File: src/rtl/euler_result_tx.sv
// rtl/euler_result_tx.sv - latch a solver result on isEnd rise and stream it as decimal ASCII plus newline
module euler_result_tx #(
    parameter int WIDTH  = 32,
    parameter int DIGITS = 10
) (
    input  logic             clk,
    input  logic             reset,
    input  logic             isEnd,
    input  logic [WIDTH-1:0] sum,
    output logic [7:0]       tx_data,
    output logic             tx_valid,
    input  logic             tx_ready,
    output logic             busy,
    output logic             done
);

    localparam int PW = (DIGITS > 1) ? $clog2(DIGITS) : 1;
    localparam int CW = $clog2(WIDTH) + 1;

    typedef enum logic [2:0] {
        S_IDLE,
        S_CONVERT,
        S_SEND,
        S_NL,
        S_DONE
    } state_t;

    state_t              state;
    logic                isend_q;
    logic [WIDTH-1:0]    bin_q;
    logic [4*DIGITS-1:0] bcd_q;
    logic [CW-1:0]       cnt_q;
    logic [PW-1:0]       ptr_q;

    logic [4*DIGITS-1:0] bcd_adj;
    logic [4*DIGITS-1:0] bcd_next;
    logic [PW-1:0]       msnz;

    function automatic logic [3:0] nib(input logic [4*DIGITS-1:0] v, input logic [PW-1:0] p);
        return v[{p, 2'b00} +: 4];
    endfunction

    function automatic logic [7:0] ascii(input logic [3:0] d);
        return 8'h30 + {4'h0, d};
    endfunction

    // One double-dabble step, plus the leading-digit search on its result
    // (only consumed on the final conversion step).
    always_comb begin
        bcd_adj = bcd_q;
        for (int i = 0; i < DIGITS; i++) begin
            if (bcd_q[4*i +: 4] >= 4'd5) begin
                bcd_adj[4*i +: 4] = bcd_q[4*i +: 4] + 4'd3;
            end
        end
        bcd_next = {bcd_adj[4*DIGITS-2:0], bin_q[WIDTH-1]};
        msnz = '0;
        for (int i = 0; i < DIGITS; i++) begin
            if (bcd_next[4*i +: 4] != 4'd0) begin
                msnz = PW'(i);
            end
        end
    end

    always_ff @(posedge clk or negedge reset) begin
        if (!reset) begin
            state    <= S_IDLE;
            isend_q  <= 1'b1;
            bin_q    <= '0;
            bcd_q    <= '0;
            cnt_q    <= '0;
            ptr_q    <= '0;
            tx_data  <= 8'h00;
            tx_valid <= 1'b0;
            busy     <= 1'b0;
            done     <= 1'b0;
        end else begin
            isend_q <= isEnd;
            case (state)
                S_IDLE: begin
                    if (isEnd && !isend_q) begin
                        bin_q <= sum;
                        bcd_q <= '0;
                        cnt_q <= '0;
                        busy  <= 1'b1;
                        state <= S_CONVERT;
                    end
                end
                S_CONVERT: begin
                    bcd_q <= bcd_next;
                    bin_q <= {bin_q[WIDTH-2:0], 1'b0};
                    cnt_q <= cnt_q + 1'b1;
                    if (cnt_q == CW'(WIDTH - 1)) begin
                        ptr_q    <= msnz;
                        tx_data  <= ascii(nib(bcd_next, msnz));
                        tx_valid <= 1'b1;
                        state    <= S_SEND;
                    end
                end
                S_SEND: begin
                    if (tx_ready) begin
                        if (ptr_q == '0) begin
                            tx_data <= 8'h0A;
                            state   <= S_NL;
                        end else begin
                            ptr_q   <= ptr_q - 1'b1;
                            tx_data <= ascii(nib(bcd_q, ptr_q - 1'b1));
                        end
                    end
                end
                S_NL: begin
                    if (tx_ready) begin
                        tx_valid <= 1'b0;
                        tx_data  <= 8'h00;
                        busy     <= 1'b0;
                        done     <= 1'b1;
                        state    <= S_DONE;
                    end
                end
                S_DONE: begin
                    // Re-arm only once the solver drops its completion level.
                    if (!isEnd) begin
                        done  <= 1'b0;
                        state <= S_IDLE;
                    end
                end
                default: state <= S_IDLE;
            endcase
        end
    end

endmodule

File: config.mk
export PLATFORM = ihp-sg13g2
export DESIGN_NAME = euler_result_tx
export DESIGN_NICKNAME = d
export VERILOG_FILES = /design/src/rtl/euler_result_tx.sv
export SDC_FILE = /design/constraint.sdc
export NUM_CORES = 1
export LEC_CHECK = 0
export ABC_CLOCK_PERIOD_IN_PS = 2000
export BUFFER_PORTS_ARGS = -buffer_cell sg13g2_buf_2
export CORE_MARGIN = 25
export CORE_UTILIZATION = 45
export DETAILED_ROUTE_END_ITERATION = 7
export REMOVE_ABC_BUFFERS = 1
export SLEW_MARGIN = 30
export SYNTH_ARGS = -nofsm -noshare
export SYNTH_HDL_FRONTEND = slang
export SYNTH_SLANG_ARGS = --single-unit
File: constraint.sdc
create_clock -name clk -period 2 [get_ports clk]
set_input_delay 0.2 -clock clk [delete_from_list [all_inputs] [get_ports clk]]
set_output_delay 0.2 -clock clk [all_outputs]
set_load 0.02 [all_outputs]
File: ihp-sg13g2_excerpts/config.mk
# Excerpt of ihp-sg13g2/config.mk
# A value set with ?= is a default, which the design's own settings replace.
export DONT_USE_CELLS += \
sg13g2_lgcp_1 \
sg13g2_sighold \
sg13g2_slgcp_1 \
sg13g2_dfrbp_2
export IO_PLACER_V ?= Metal2
export IO_PLACER_H ?= Metal3
export CORE_MARGIN ?= 17.5
export PLACE_DENSITY ?= 0.65
export MIN_ROUTING_LAYER    ?= Metal2
export MAX_ROUTING_LAYER    ?= Metal5
File: ihp-sg13g2_excerpts/tech.lef
# Excerpt of ihp-sg13g2/lef/sg13g2_tech.lef
LAYER Metal1
  TYPE ROUTING ;
  DIRECTION HORIZONTAL ;
  PITCH 0.42 ;
  WIDTH 0.16 ;
END Metal1
LAYER Metal2
  TYPE ROUTING ;
  DIRECTION VERTICAL ;
  PITCH 0.48 ;
  WIDTH 0.20 ;
END Metal2
LAYER Metal3
  TYPE ROUTING ;
  DIRECTION HORIZONTAL ;
  PITCH 0.42 ;
  WIDTH 0.20 ;
END Metal3
LAYER Metal4
  TYPE ROUTING ;
  DIRECTION VERTICAL ;
  PITCH 0.48 ;
  WIDTH 0.20 ;
END Metal4
LAYER Metal5
  TYPE ROUTING ;
  DIRECTION HORIZONTAL ;
  PITCH 0.42 ;
  WIDTH 0.20 ;
END Metal5
# Excerpt of ihp-sg13g2/lef/sg13g2_stdcell.lef
SITE CoreSite
  CLASS CORE ;
  SIZE 0.48 BY 3.78 ;
END CoreSite
File: ihp-sg13g2_excerpts/setRC.tcl
# Excerpt of ihp-sg13g2/setRC.tcl
# Resistance in kohm and capacitance in pF, per um of wire. Final timing uses extracted values instead.
set_layer_rc -layer Metal2 -resistance 2.53519E-03 -capacitance 1.69121E-04
set_layer_rc -layer Metal3 -resistance 1.54329E-03 -capacitance 1.82832E-04
set_layer_rc -layer Metal4 -resistance 6.31424E-04 -capacitance 1.66454E-04
set_layer_rc -layer Metal5 -resistance 6.84051E-04 -capacitance 8.57431E-05
set_wire_rc -signal -resistance 2.07259E-03 -capacitance 1.73072E-04
set_wire_rc -clock -resistance 2.48603E-03 -capacitance 1.44812E-04
File: ihp-sg13g2_excerpts/cells.lib
/* Parts of the Liberty data used for synthesis and timing (excerpt, values as in the source).
   Cells: for some kinds of gate, the type with the most instances after synthesis (run 1). It also
   covers part of the worst setup path after layout (run 1). Some of that path's arcs have their
   delay table, with only the index points near the path's slews and loads. Of an arc's conditions,
   only those that set its delay on the path are kept. Everything else is left out. */
/* ihp-sg13g2/lib/sg13g2_stdcell_typ_1p20V_25C.lib */
library (sg13g2_stdcell_typ_1p20V_25C) {
  delay_model : table_lookup;
  capacitive_load_unit (1,pf);
  leakage_power_unit : "1pW";
  time_unit : "1ns";
  voltage_unit : "1V";
  input_threshold_pct_fall : 50;
  input_threshold_pct_rise : 50;
  nom_temperature : 25;
  nom_voltage : 1.2;
  output_threshold_pct_fall : 50;
  output_threshold_pct_rise : 50;
  slew_lower_threshold_pct_fall : 20;
  slew_lower_threshold_pct_rise : 20;
  slew_upper_threshold_pct_fall : 80;
  slew_upper_threshold_pct_rise : 80;
  operating_conditions (sg13g2_stdcell_typ_1p20V_25C) {
    process : 1;
    temperature : 25;
    voltage : 1.2;
  }
  lu_table_template (TIMING_DELAY_7x7ds1) {
    variable_1 : input_net_transition;
    variable_2 : total_output_net_capacitance;
  }
  cell (sg13g2_a21oi_1) {
    area : 9.072;
    cell_leakage_power : 114.477;
    pin (Y) {
      direction : "output";
      function : "!((A1*A2)+B1)";
      max_capacitance : 0.3;
      timing () {
        related_pin : "A1";
        timing_sense : negative_unate;
        timing_type : combinational;
        cell_rise (TIMING_DELAY_7x7ds1) {
          index_1 ("0.0186, 0.0966");
          index_2 ("0.001, 0.0234, 0.039");
          values ( \
            "0.0469102, 0.178703, 0.268736", \
            "0.0726478, 0.211162, 0.301619" \
          );
        }
      }
    }
    pin (A1) {
      direction : "input";
      capacitance : 0.00301392;
    }
    pin (A2) {
      direction : "input";
      capacitance : 0.00304949;
    }
    pin (B1) {
      direction : "input";
      capacitance : 0.00287829;
    }
  }
  cell (sg13g2_buf_1) {
    area : 7.2576;
    cell_leakage_power : 110.317;
    pin (X) {
      direction : "output";
      function : "A";
      max_capacitance : 0.3;
      timing () {
        related_pin : "A";
        timing_sense : positive_unate;
        timing_type : combinational;
        cell_rise (TIMING_DELAY_7x7ds1) {
          index_1 ("0.0186, 0.0966, 0.174");
          index_2 ("0.0234, 0.039");
          values ( \
            "0.115315, 0.158891", \
            "0.149228, 0.192875", \
            "0.170779, 0.214343" \
          );
        }
      }
    }
    pin (A) {
      direction : "input";
      capacitance : 0.00226339;
    }
  }
  cell (sg13g2_dfrbpq_1) {
    area : 48.9888;
    cell_leakage_power : 510.516;
    pin (Q) {
      direction : "output";
      function : "IQ";
      max_capacitance : 0.3;
    }
    pin (CLK) {
      direction : "input";
      capacitance : 0.00276968;
    }
    pin (D) {
      direction : "input";
      capacitance : 0.00141962;
    }
    pin (RESET_B) {
      direction : "input";
      capacitance : 0.00508666;
    }
    ff (IQ,IQN) {
      clear : "RESET_B'";
      clocked_on : "CLK";
      next_state : "D";
    }
  }
  cell (sg13g2_mux2_2) {
    area : 19.9584;
    pin (X) {
      direction : "output";
      function : "(!S*A0)+(S*A1)";
      max_capacitance : 0.6;
      timing () {
        related_pin : "S";
        timing_sense : negative_unate;
        timing_type : combinational;
        when : "(A0 * !A1)";
        cell_fall (TIMING_DELAY_7x7ds1) {
          index_1 ("0.174, 0.3294, 0.6408");
          index_2 ("0.001, 0.0468");
          values ( \
            "0.214624, 0.293276", \
            "0.245266, 0.323874", \
            "0.28999, 0.36845" \
          );
        }
      }
    }
    pin (A0) {
      direction : "input";
      capacitance : 0.00277208;
    }
    pin (A1) {
      direction : "input";
      capacitance : 0.00287527;
    }
    pin (S) {
      direction : "input";
      capacitance : 0.00504218;
    }
  }
  cell (sg13g2_nand2_1) {
    area : 7.2576;
    cell_leakage_power : 81.2456;
    pin (Y) {
      direction : "output";
      function : "!(A*B)";
      max_capacitance : 0.3;
    }
    pin (A) {
      direction : "input";
      capacitance : 0.00288593;
    }
    pin (B) {
      direction : "input";
      capacitance : 0.00297812;
    }
  }
  cell (sg13g2_nand4_1) {
    area : 10.8864;
    pin (Y) {
      direction : "output";
      function : "!(A*B*C*D)";
      max_capacitance : 0.3;
      timing () {
        related_pin : "B";
        timing_sense : negative_unate;
        timing_type : combinational;
        cell_fall (TIMING_DELAY_7x7ds1) {
          index_1 ("0.0966, 0.174");
          index_2 ("0.001, 0.0234");
          values ( \
            "0.0971045, 0.281225", \
            "0.115536, 0.311595" \
          );
        }
      }
    }
    pin (A) {
      direction : "input";
      capacitance : 0.00287103;
    }
    pin (B) {
      direction : "input";
      capacitance : 0.00301034;
    }
    pin (C) {
      direction : "input";
      capacitance : 0.00302907;
    }
    pin (D) {
      direction : "input";
      capacitance : 0.00299934;
    }
  }
  cell (sg13g2_o21ai_1) {
    area : 9.072;
    cell_leakage_power : 126.64;
    pin (Y) {
      direction : "output";
      function : "!((A1+A2)*B1)";
      max_capacitance : 0.3;
      timing () {
        related_pin : "A2";
        timing_sense : negative_unate;
        timing_type : combinational;
        cell_rise (TIMING_DELAY_7x7ds1) {
          index_1 ("0.0186, 0.0966, 0.174, 0.3294");
          index_2 ("0.001, 0.0234, 0.039, 0.0648");
          values ( \
            "0.0584838, 0.216364, 0.323736, 0.501108", \
            "0.0878974, 0.251992, 0.359716, 0.537206", \
            "0.108542, 0.286795, 0.394957, 0.572486", \
            "0.138326, 0.351492, 0.466028, 0.646014" \
          );
        }
      }
    }
    pin (A1) {
      direction : "input";
      capacitance : 0.00337155;
    }
    pin (A2) {
      direction : "input";
      capacitance : 0.0033406;
    }
    pin (B1) {
      direction : "input";
      capacitance : 0.00320963;
    }
  }
}
Use of the excerpt's cells after synthesis (run 1)

Instances and area:

| cell             | count | area (µm²) |
|---|---|---|
| o21ai_1          | 124   | 1124.9 |
| dfrbpq_1         | 94    | 4604.9 |
| nand2_1          | 84    | 609.6 |
| a21oi_1          | 83    | 753.0 |
| buf_1            | 56    | 406.4 |
| nand4_1          | 11    | 119.8 |
| mux2_2           | 6     | 119.8 |
| other types (30) | 356   | 3775.0 |
| all cells        | 814   | 11513.5 |

Slew, load and delay along the final worst setup path (run 1)

Extracted parasitics: loads include the wires, and delays are computed at the effective capacitance, not at the whole load.

Path type: register to register
Clock arrival at the launching flip-flop: 0.2945 ns

Arc by arc:

| cell     | pins     | transitions  | wire delay to the input (ns) | input slew (ns) | load capacitance (pF) | cell delay (ns) |
|---|---|---|---|---|---|---|
| dfrbpq_1 | CLK -> Q | rise -> rise | 0.0000                       | 0.0285          | 0.0156                | 0.2037 |
| buf_1    | A -> X   | rise -> rise | 0.0000                       | 0.0717          | 0.0240                | 0.1400 |
| nand2_1  | A -> Y   | rise -> fall | 0.0002                       | 0.1043          | 0.0039                | 0.0693 |
| a21oi_1  | A1 -> Y  | fall -> rise | 0.0000                       | 0.0490          | 0.0153                | 0.1428 |
| nand4_1  | B -> Y   | rise -> fall | 0.0002                       | 0.1574          | 0.0069                | 0.1624 |
| o21ai_1  | A2 -> Y  | fall -> rise | 0.0001                       | 0.1216          | 0.0393                | 0.3729 |
| mux2_2   | S -> X   | rise -> fall | 0.0004                       | 0.4074          | 0.0062                | 0.2654 |
| mux4_1   | A3 -> X  | fall -> fall | 0.0001                       | 0.0439          | 0.0044                | 0.1939 |
| o21ai_1  | A2 -> Y  | fall -> rise | 0.0000                       | 0.0459          | 0.0054                | 0.1000 |
| and2_1   | B -> X   | rise -> rise | 0.0001                       | 0.0899          | 0.0024                | 0.1035 |

Data arrival time: 2.0495 ns
Required time: 2.1835 ns
Slack: 0.1340 ns

==> metrics.cfg, run 1 <==
[layout]
final_nets=938
final_cell_mix=o21ai_1 (124), buf_1 (102), dfrbpq_1 (94)
ff_latch_area_mm2=0.00460
syn_to_final_growth_pct=9.60
stdcell_count=902
fill_cells=1464
multi_input_area_mm2=0.00578
fin_area_mm2=0.0126
final_util_pct=51.1
n_antenna_cell=0
final_common_cell=o21ai_1
drive_above_1_share_pct=9.09

[yosys]
synth_cell_types=37
yosysWarnings=1
synth_area_mm2=0.0115
syn_inst=814
yosysTopAreaCellShare_pct=40.0
synth_top_area_cell=dfrbpq_1
synth_area_per_cell_um2=14.1
ys_ff_latch=94
synthTopCellsByArea=dfrbpq_1 (40%), o21ai_1 (9.8%), a21oi_1 (6.5%), nand2_1 (5.3%), and2_1 (3.5%)
yosysSeqAreaShare_pct=40.0

[critical_path]
reg2reg_from=bcd_q[24]
crit_path_start_kind=flop
path_class=flop to flop
crit_path_end_kind=flop
rrSetupSlack_ns=0.13
arrival_ns=2.05
r2r_cells=9
cp_max_fo=7
worstPathRequired_ns=2.18
r2r_end=tx_data[0]

[min_path]
hold_class=input port to flop
whs_path_depth=2
worstHoldEndpoint=isend_q
hold_start=isEnd

[route]
routed_wl_mm=24.1
first_pass_iters=4
post_drt_wl_per_cell_um=26.7
first_iter_violations=557
remaining_drc_errors=0
vias=6040
ant_nets=0
via_per_inst=6.70

[clock_network]
cts_resized=0
cts_inserted_buffers=17
post-cts-setup-buffers=0
path_clk_slew_ns=0.03
cts_hold_buf=0
clk_latency_ns=0.30
htreeDepth=4
cts.sinks=94
cts_buffer_depth=2
cts_tree=done
cts_root_buffer=buf_8

[die]
io_pins=47
die_h_um=210
core_area_mm2=0.0247
taps=0
start_util_pct=46.6
die_area_mm2=0.0441
rows=41
fp.dieW_um=210

[grt]
gr-usage-metal2_pct=17.4
grt_util_metal4_pct=0.108
grt_use_total_pct=7.22
grt_max_degree=17
grt_pass1_vias=5849
groute.layer.metal3.usage_pct=11.9
grt_remaining_overflow=0
grt-busiest-layer=Metal2
grt_pass1_wl_mm=37.9
antenna_found_initial=0

[pwr]
irDropWorstVdd_v=0.0167
p_per_area_mw_per_mm2=831
power.total_w=0.0105
p_leak_nw=817

[sta]
hold_viol=0
drv_fanout=1
max_slew.worst_pin.slew_ns=0.454
rsz0062_at_grt=no
fin_worst_skew_ns=0.00336
hold_slack_ns=0.0330
finalSetupViolCount=0
fin_crit_ns=1.87
timing.final.crit_share_pct=93.3
slew_headroom_pct=81.9
slew_viol_final=0
clock.fmax_mhz=536

[status]
failed_checks=fanout limit
outcome=finished, violations left

[placed_design]
place.port_buffers=44
place_area_mm2=0.0119
gp_congestion=0.528
placedCellCount=883
dp_hpwl_mm=19.2

[flow_run]
cap_violations=0

## registers in the layout, summed over array words and instances, names as in the netlist
name	flops
busy	1
isend_q	1
tx_data	5
bcd_q	40
done	1
state	3
tx_valid	1
ptr_q	4
bin_q	32
cnt_q	6
## worst max path at each step
stage / start / to / slack, ns / cells after the start
6_report: bcd_q[24] / tx_data[0] / 0.13 / 9
5_1_grt: bcd_q[24] / tx_data[2] / 0.02 / 10
4_1_cts: bcd_q[20] / tx_data[0] / 0.17 / 8
3_5_place_dp: bcd_q[20] / tx_data[0] / 0.17 / 8
3_3_place_gp: bcd_q[10] / tx_data[2] / 0.23 / 11
2_1_floorplan: state[0] / bcd_q[17] / -1.24 / 5
## cell type report
cell class	count	share of cell area (%)
clock buffers	17	5.94
clock inverters	2	0.0863
inverters	44	1.90
multi-input cells	589	45.8
flip-flops and latches	94	36.5
tie cells	2	0.115
repair buffers	154	9.65
## report_power, final
| group | total, W | switching [W] | internal [W] |
|---|---|---|---|
| Combinational | 0.00470 | 0.00268 | 0.00202 |
| Sequential | 0.00401 | 0.000418 | 0.00360 |
| Clock | 0.00177 | 0.000567 | 0.00120 |
| Total | 0.0105 | 0.00367 | 0.00681 |
## synth_stat cells
library cell	instances
a21o_1	15
a21oi_1	83
a21oi_2	2
a221oi_1	13
a22oi_1	19
and2_1	45
and3_1	3
and4_1	2
buf_1	56
buf_16	3
buf_2	15
buf_4	9
buf_8	3
dfrbpq_1	94
inv_1	44
mux2_1	11
mux2_2	6
mux4_1	5
nand2_1	84
nand2b_1	22
nand3_1	30
nand3b_1	3
nand4_1	11
nor2_1	42
nor2_2	1
nor2b_1	12
nor3_1	25
nor4_1	2
nor4_2	2
o21ai_1	124
or2_1	6
or3_1	7
or3_2	1
or4_2	1
tielo	1
xnor2_1	10
xor2_1	2
## routing by layer
metal / vias up / wire length (um)
Metal1: 3043 / -
Metal2: 2795 / 11700
Metal3: 202 / 11200
Metal5: - / 0
Metal4: 0 / 1220
## cell families (layout without fill, tap and decap cells)
logic type                Yosys count  count (layout)  synth area share (%)
muxes                              22              22                  4.43
DFF                                94              94                  40.0
xor gates and xnor gates           12              12                  1.51
buffers and inverters             130             217                  9.72
AOI/OAI and AO/OA                 256             256                  21.6
other                               1               2                0.0630
and+or+nand+nor                   299             299                  22.6
## worst max-delay path, stage by stage, from the launching register on
cell and delay (ns):
dfrbpq_1 0.20, buf_1 0.14, nand2_1 0.07, a21oi_1 0.14, nand4_1 0.16, o21ai_1 0.37
mux2_2 0.27, mux4_1 0.19, o21ai_1 0.10, and2_1 0.10
## metrics by stage
step           setup WS, ns  TNS, ns
5_1_grt              0.0166        0
4_1_cts               0.171        0
3_3_place_gp          0.230        0
6_report              0.134        0
2_1_floorplan         -1.24   -42.62
3_5_place_dp          0.166        0
(Power assumes the default switching activity.)
==> run 2: changes to the inputs <==
--- a/config.mk
+++ b/config.mk
@@ -7,9 +7,12 @@
 export LEC_CHECK = 0
 export ABC_CLOCK_PERIOD_IN_PS = 2000
 export BUFFER_PORTS_ARGS = -buffer_cell sg13g2_buf_2
+export CELL_PAD_IN_SITES_DETAIL_PLACEMENT = 0
+export CELL_PAD_IN_SITES_GLOBAL_PLACEMENT = 1
 export CORE_MARGIN = 25
 export CORE_UTILIZATION = 45
 export DETAILED_ROUTE_END_ITERATION = 7
+export PLACE_DENSITY_LB_ADDON = 0.1
 export REMOVE_ABC_BUFFERS = 1
 export SLEW_MARGIN = 30
 export SYNTH_ARGS = -nofsm -noshare
==> constraint.sdc (replaced) <==
create_clock -name clk -period 2 [get_ports clk]
set_input_delay 0.2 -clock clk [delete_from_list [all_inputs] [get_ports clk]]
set_output_delay 0.2 -clock clk [all_outputs]
set_load 0.01 [all_outputs]
==> metrics.cfg, run 2 (synthesis results as in run 1) <==
[status]
outcome=finished, violations left  ; unchanged
failed_checks=fanout limit  ; unchanged

[pwr]
swShare_pct=35.0  ; about the same
p_seq_share_pct=38.4  ; was 38.3%
p_leak_nw=811  ; was 817 nW
p_int_w=0.00682  ; was 0.00681 W
clockPowerShare_pct=17.0  ; was 16.9%
irDropWorstVdd_v=0.0259  ; was 0.0167 V
p_per_area_mw_per_mm2=828  ; was 831 mW/mm^2
power.total_w=0.0105  ; about the same
p_comb_share_pct=44.6  ; was 44.8%
switchingPower_w=0.00368  ; was 0.00367 W

[clock_network]
cts.sinks=94  ; unchanged
cts_inserted_buffers=17  ; unchanged
clk_latency_ns=0.30  ; about the same
path_clk_slew_ns=0.03  ; about the same
cts_tree=done  ; unchanged
htreeDepth=4  ; unchanged
cts_hold_buf=0  ; unchanged
cts_root_buffer=buf_8  ; unchanged
cts_buffer_depth=2  ; unchanged

[placed_design]
place.port_buffers=44  ; unchanged
dp_hpwl_mm=19.7  ; was 19.2 mm
placedCellCount=888  ; was 883
gp_congestion=0.506  ; was 0.528
place_ws_ns=0.151  ; was 0.166 ns

[sta]
timing.final.ws_setup_ns=0.197  ; was 0.134 ns
hold_viol=0  ; unchanged
rsz0062_at_grt=no  ; unchanged
slew_headroom_pct=86.6  ; was 81.9%
slew_viol_final=0  ; unchanged
timing.final.crit_share_pct=90.2  ; was 93.3%
drv_fanout=1  ; unchanged
tns_ns=0  ; unchanged
fin_worst_skew_ns=0.00307  ; was 0.00336 ns
fin_crit_ns=1.80  ; was 1.87 ns
hold_slack_ns=0.0241  ; was 0.0330 ns
finalSetupViolCount=0  ; unchanged
clock.fmax_mhz=555  ; was 536 MHz
max_slew.worst_pin.slew_ns=0.335  ; was 0.454 ns

[layout]
final_nets=946  ; was 938
syn_to_final_growth_pct=10.1  ; was 9.60%
largest_register=bcd_q  ; unchanged
drive_above_1_share_pct=9.56  ; was 9.09%
n_antenna_cell=0  ; unchanged
fill_cells=1469  ; was 1464
largest_reg_flops=40  ; unchanged
final_cell_mix=o21ai_1 (124), buf_1 (105), dfrbpq_1 (94)  ; was o21ai_1 (124), buf_1 (102), dfrbpq_1 (94)
stdcell_count=910  ; was 902
final_common_cell=o21ai_1  ; unchanged
top_regs=bcd_q x40, bin_q x32, cnt_q x6  ; unchanged

[route]
first_pass_iters=5  ; was 4
first_iter_violations=355  ; was 557
remaining_drc_errors=0  ; unchanged
ant_nets=0  ; unchanged
post_drt_wl_per_cell_um=27.1  ; was 26.7 um
via_per_inst=6.55  ; was 6.70
routed_wl_mm=24.7  ; was 24.1 mm
vias=5956  ; was 6040

[flow_run]
cap_violations=0  ; unchanged

[die]
start_util_pct=46.6  ; unchanged
taps=0  ; unchanged
rows=41  ; unchanged
io_pins=47  ; unchanged
core_area_mm2=0.0247  ; unchanged
die_area_mm2=0.0441  ; unchanged
fp.dieW_um=210  ; unchanged
die_h_um=210  ; unchanged

[grt]
grt_pass1_vias=5865  ; was 5849
grt_remaining_overflow=0  ; unchanged
grt_pass1_wl_mm=38.6  ; was 37.9 mm
grt_max_degree=17  ; unchanged
antenna_found_initial=0  ; unchanged
grt_use_total_pct=7.46  ; was 7.22%

[critical_path]
arrival_ns=1.97  ; was 2.05 ns
crit_path_start_kind=flop  ; unchanged
path_class=flop to flop  ; unchanged
cp_max_fo=8  ; was 7
worstPathRequired_ns=2.17  ; was 2.18 ns
crit_path_end_kind=flop  ; unchanged

[min_path]
hold_class=input port to flop  ; unchanged

-- run 2: worst paths after layout --
path,startpoint,end,slack (ns),cells past startpoint
max in group asynchronous,reset,bcd_q[30],1.28,4
max,bcd_q[28],tx_data[3],0.20,10
min,isEnd,isend_q,0.02,2
min reg2reg,bin_q[7],bin_q[8],0.28,2
min in group asynchronous,reset,bin_q[14],0.13,1
max reg2reg,bcd_q[28],tx_data[3],0.20,10
-- run 2: timing repair --
| action | in CTS | in global routing |
|---|---|---|
| resized for setup | 0 | 1 |
| setup buffers | 0 | 3 |
| endpoints found under the setup margin | 0 | 4 |
-- run 2: area by class of cell --
cell class | instances | area [um^2] | area share, %
inverter | 44 | 240 | 1.89
clock inverter | 2 | 10.9 | 0.0858
timing repair buffer | 162 | 1280 | 10.1
sequential | 94 | 4600 | 36.3
tie | 2 | 14.5 | 0.114
multi-input combinational | 589 | 5780 | 45.6
clock buffer | 17 | 749 | 5.91
-- run 2: power by group through the flow --
stage | clock network (W) | logic [W] | registers, W
2_1_floorplan | 0 | 0.00304 | 0.00409
3_3_place_gp | 0 | 0.00455 | 0.00403
3_5_place_dp | 0 | 0.00459 | 0.00406
4_1_cts | 0.00182 | 0.00461 | 0.00403
5_1_grt | 0.00189 | 0.00513 | 0.00412
6_report | 0.00178 | 0.00468 | 0.00403
-- run 2: layer usage --
metal / wire [um] / track usage (%) / vias to the layer above / part of all wire, %
Metal5: 0 / 0 / - / 0
Metal4: 684 / 0.0587 / 0 / 2.8
Metal3: 11900 / 13.0 / 133 / 48
Metal2: 12000 / 17.2 / 2755 / 49
Metal1: - / - / 3068 / -
-- run 2: metrics by stage --
stage / area (um^2) / utilization, %
6_report: 12700 / 51.3
5_1_grt: 12700 / 51.3
4_1_cts: 12700 / 51.2
3_5_place_dp: 11900 / 48.2
3_3_place_gp: 11900 / 48.2
2_1_floorplan: 10600 / -
-- run 2: critical path, cell delays in order (launching register included) --
cell      delay (ns)
dfrbpq_1        0.22
or3_1           0.17
a21oi_1         0.16
nand4_1         0.17
o21ai_1         0.16
buf_2           0.16
buf_1           0.15
mux4_1          0.26
nand2b_1        0.05
nand4_1         0.09
a22oi_1         0.08
==> run 3: changes to the inputs <==
--- a/config.mk
+++ b/config.mk
@@ -10,7 +10,7 @@
 export CELL_PAD_IN_SITES_DETAIL_PLACEMENT = 0
 export CELL_PAD_IN_SITES_GLOBAL_PLACEMENT = 1
 export CORE_MARGIN = 25
-export CORE_UTILIZATION = 45
+export CORE_UTILIZATION = 37
 export DETAILED_ROUTE_END_ITERATION = 7
 export PLACE_DENSITY_LB_ADDON = 0.1
 export REMOVE_ABC_BUFFERS = 1
==> metrics.cfg, run 3 (synthesis results as in run 1) <==
[status]
outcome=finished, violations left  ; unchanged
failed_checks=fanout limit  ; unchanged

[grt]
grt_remaining_overflow=0  ; unchanged
grt_pass1_vias=6168  ; was 5865
grt_pass1_wl_mm=40.6  ; was 38.6 mm
antenna_found_initial=0  ; unchanged
grt_max_degree=17  ; unchanged
grt_use_total_pct=6.88  ; was 7.46%

[critical_path]
worstPathRequired_ns=2.17  ; about the same
reg2reg_from=bcd_q[12]  ; was bcd_q[28]
crit_path_end_kind=flop  ; unchanged
arrival_ns=2.03  ; was 1.97 ns
crit_path_start_kind=flop  ; unchanged
path_class=flop to flop  ; unchanged
cp_max_fo=8  ; unchanged
cp-startpoint=bcd_q[12]  ; was bcd_q[28]

[pwr]
p_leak_nw=1170  ; was 811 nW
clockPowerShare_pct=16.9  ; was 17.0%
switchingPower_w=0.00376  ; was 0.00368 W
p_comb_share_pct=45.3  ; was 44.6%
irDropWorstVdd_v=0.0116  ; was 0.0259 V
p_int_w=0.00686  ; was 0.00682 W
p_seq_share_pct=37.8  ; was 38.4%
swShare_pct=35.4  ; was 35.0%
p_per_area_mw_per_mm2=836  ; was 828 mW/mm^2

[layout]
n_antenna_cell=0  ; unchanged
fin_area_mm2=0.0127  ; about the same
top_regs=bcd_q x40, bin_q x32, cnt_q x6  ; unchanged
drive_above_1_share_pct=8.97  ; was 9.56%
syn_to_final_growth_pct=10.4  ; was 10.1%
final_nets=950  ; was 946
final_cell_mix=o21ai_1 (124), buf_1 (114), dfrbpq_1 (94)  ; was o21ai_1 (124), buf_1 (105), dfrbpq_1 (94)
final_common_cell=o21ai_1  ; unchanged
final_util_pct=41.6  ; was 51.3%
largest_register=bcd_q  ; unchanged
largest_reg_flops=40  ; unchanged

[sta]
timing.final.crit_share_pct=93.0  ; was 90.2%
finalSetupViolCount=0  ; unchanged
rsz0062_at_grt=no  ; unchanged
fin_worst_skew_ns=0.00650  ; was 0.00307 ns
fin_crit_ns=1.86  ; was 1.80 ns
clock.fmax_mhz=538  ; was 555 MHz
slew_viol_final=0  ; unchanged
slew_headroom_pct=86.1  ; was 86.6%
hold_viol=0  ; unchanged
drv_fanout=1  ; unchanged
max_slew.worst_pin.slew_ns=0.349  ; was 0.335 ns

[route]
via_per_inst=6.61  ; was 6.55
vias=6038  ; was 5956
first_pass_iters=5  ; unchanged
first_iter_violations=330  ; was 355
remaining_drc_errors=0  ; unchanged
post_drt_wl_per_cell_um=28.7  ; was 27.1 um
routed_wl_mm=26.3  ; was 24.7 mm
ant_nets=0  ; unchanged

[clock_network]
cts_tree=done  ; unchanged
cts.sinks=94  ; unchanged
cts_root_buffer=buf_8  ; unchanged
post-cts-setup-buffers=0  ; unchanged
path_clk_slew_ns=0.03  ; about the same
htreeDepth=4  ; unchanged
clk_latency_ns=0.30  ; about the same
cts_hold_buf=0  ; unchanged
cts_buffer_depth=2  ; unchanged
cts_resized=0  ; unchanged
cts_inserted_buffers=17  ; unchanged

[min_path]
hold_start=isEnd  ; unchanged
hold_class=input port to flop  ; unchanged

[placed_design]
place.port_buffers=44  ; unchanged
dp_hpwl_mm=20.8  ; was 19.7 mm
gp_congestion=0.502  ; was 0.506
place_area_mm2=0.0119  ; about the same

[flow_run]
cap_violations=0  ; unchanged

[die]
fp.dieW_um=226  ; was 210 um
start_util_pct=37.7  ; was 46.6%
die_h_um=226  ; was 210 um
rows=46  ; was 41
io_pins=47  ; unchanged
core_area_mm2=0.0305  ; was 0.0247 mm^2
taps=0  ; unchanged
die_area_mm2=0.0513  ; was 0.0441 mm^2

==> run 3: cell count changes in the layout (fill, tap and decap cells not counted) <==
cell,before,now
buf_1,105,114
buf_2,57,50
buf_4,0,2
==> run 3: power by group through the flow <==
stage | Sequential (W) | Combinational, W | Clock, W
3_5_place_dp | 0.00404 | 0.00473 | 0
2_1_floorplan | 0.00409 | 0.00304 | 0
6_report | 0.00401 | 0.00481 | 0.00180
4_1_cts | 0.00401 | 0.00474 | 0.00184
5_1_grt | 0.00408 | 0.00531 | 0.00191
3_3_place_gp | 0.00402 | 0.00468 | 0
==> run 3: metrics by stage <==
step / instances / setup WS, ns / total power (W) / hold slack [ns] / setup TNS, ns
after floorplan: 729 / -1.24 / 0.00713 / 0.259 / -42.62
after global placement: 893 / 0.189 / 0.00870 / 0.269 / 0
after detailed placement: 893 / 0.120 / 0.00876 / 0.274 / 0
after CTS: 912 / 0.126 / 0.0106 / 0.0180 / 0
after global routing: 914 / 0.0344 / 0.0113 / 0.0182 / 0
final: 914 / 0.141 / 0.0106 / 0.0421 / 0
==> run 3: final timing paths <==
kind / end / slack (ns) / cells after the start
setup / recovery: tx_data[3] / 0.14 / 10
hold / removal: isend_q / 0.04 / 2
setup reg to reg: tx_data[3] / 0.14 / 10
hold reg to reg: bin_q[19] / 0.28 / 2
max in group asynchronous: bcd_q[2] / 1.28 / 3
min in group asynchronous: bin_q[13] / 0.15 / 1
==> run 3: critical path: stages (launching register included) <==
cell and delay [ns]:
dfrbpq_1 0.18, buf_1 0.18, or3_1 0.19, a21oi_1 0.16, nand4_1 0.23, a22oi_1 0.21
buf_1 0.19, mux2_1 0.13, nand3b_1 0.07, nand4_1 0.12, a22oi_1 0.08
==> run 3: area by class of cell <==
type	count	area (um^2)
inverters	44	240
tie cells	2	14.5
repair buffers	166	1310
flip-flops and latches	94	4600
clock inverters	2	10.9
fillers	1926	17800
multi-input cells	589	5780
clock buffers	17	749
==> run 3: metal layers <==
| layer | global-route usage [%] | up-vias | routed length, um |
|---|---|---|---|
| Metal2 | 16.4 | 2823 | 13100 |
| Metal1 | - | 3073 | - |
| Metal5 | 0 | - | 0 |
| Metal4 | 0 | 0 | 706 |
| Metal3 | 11.6 | 142 | 12400 |
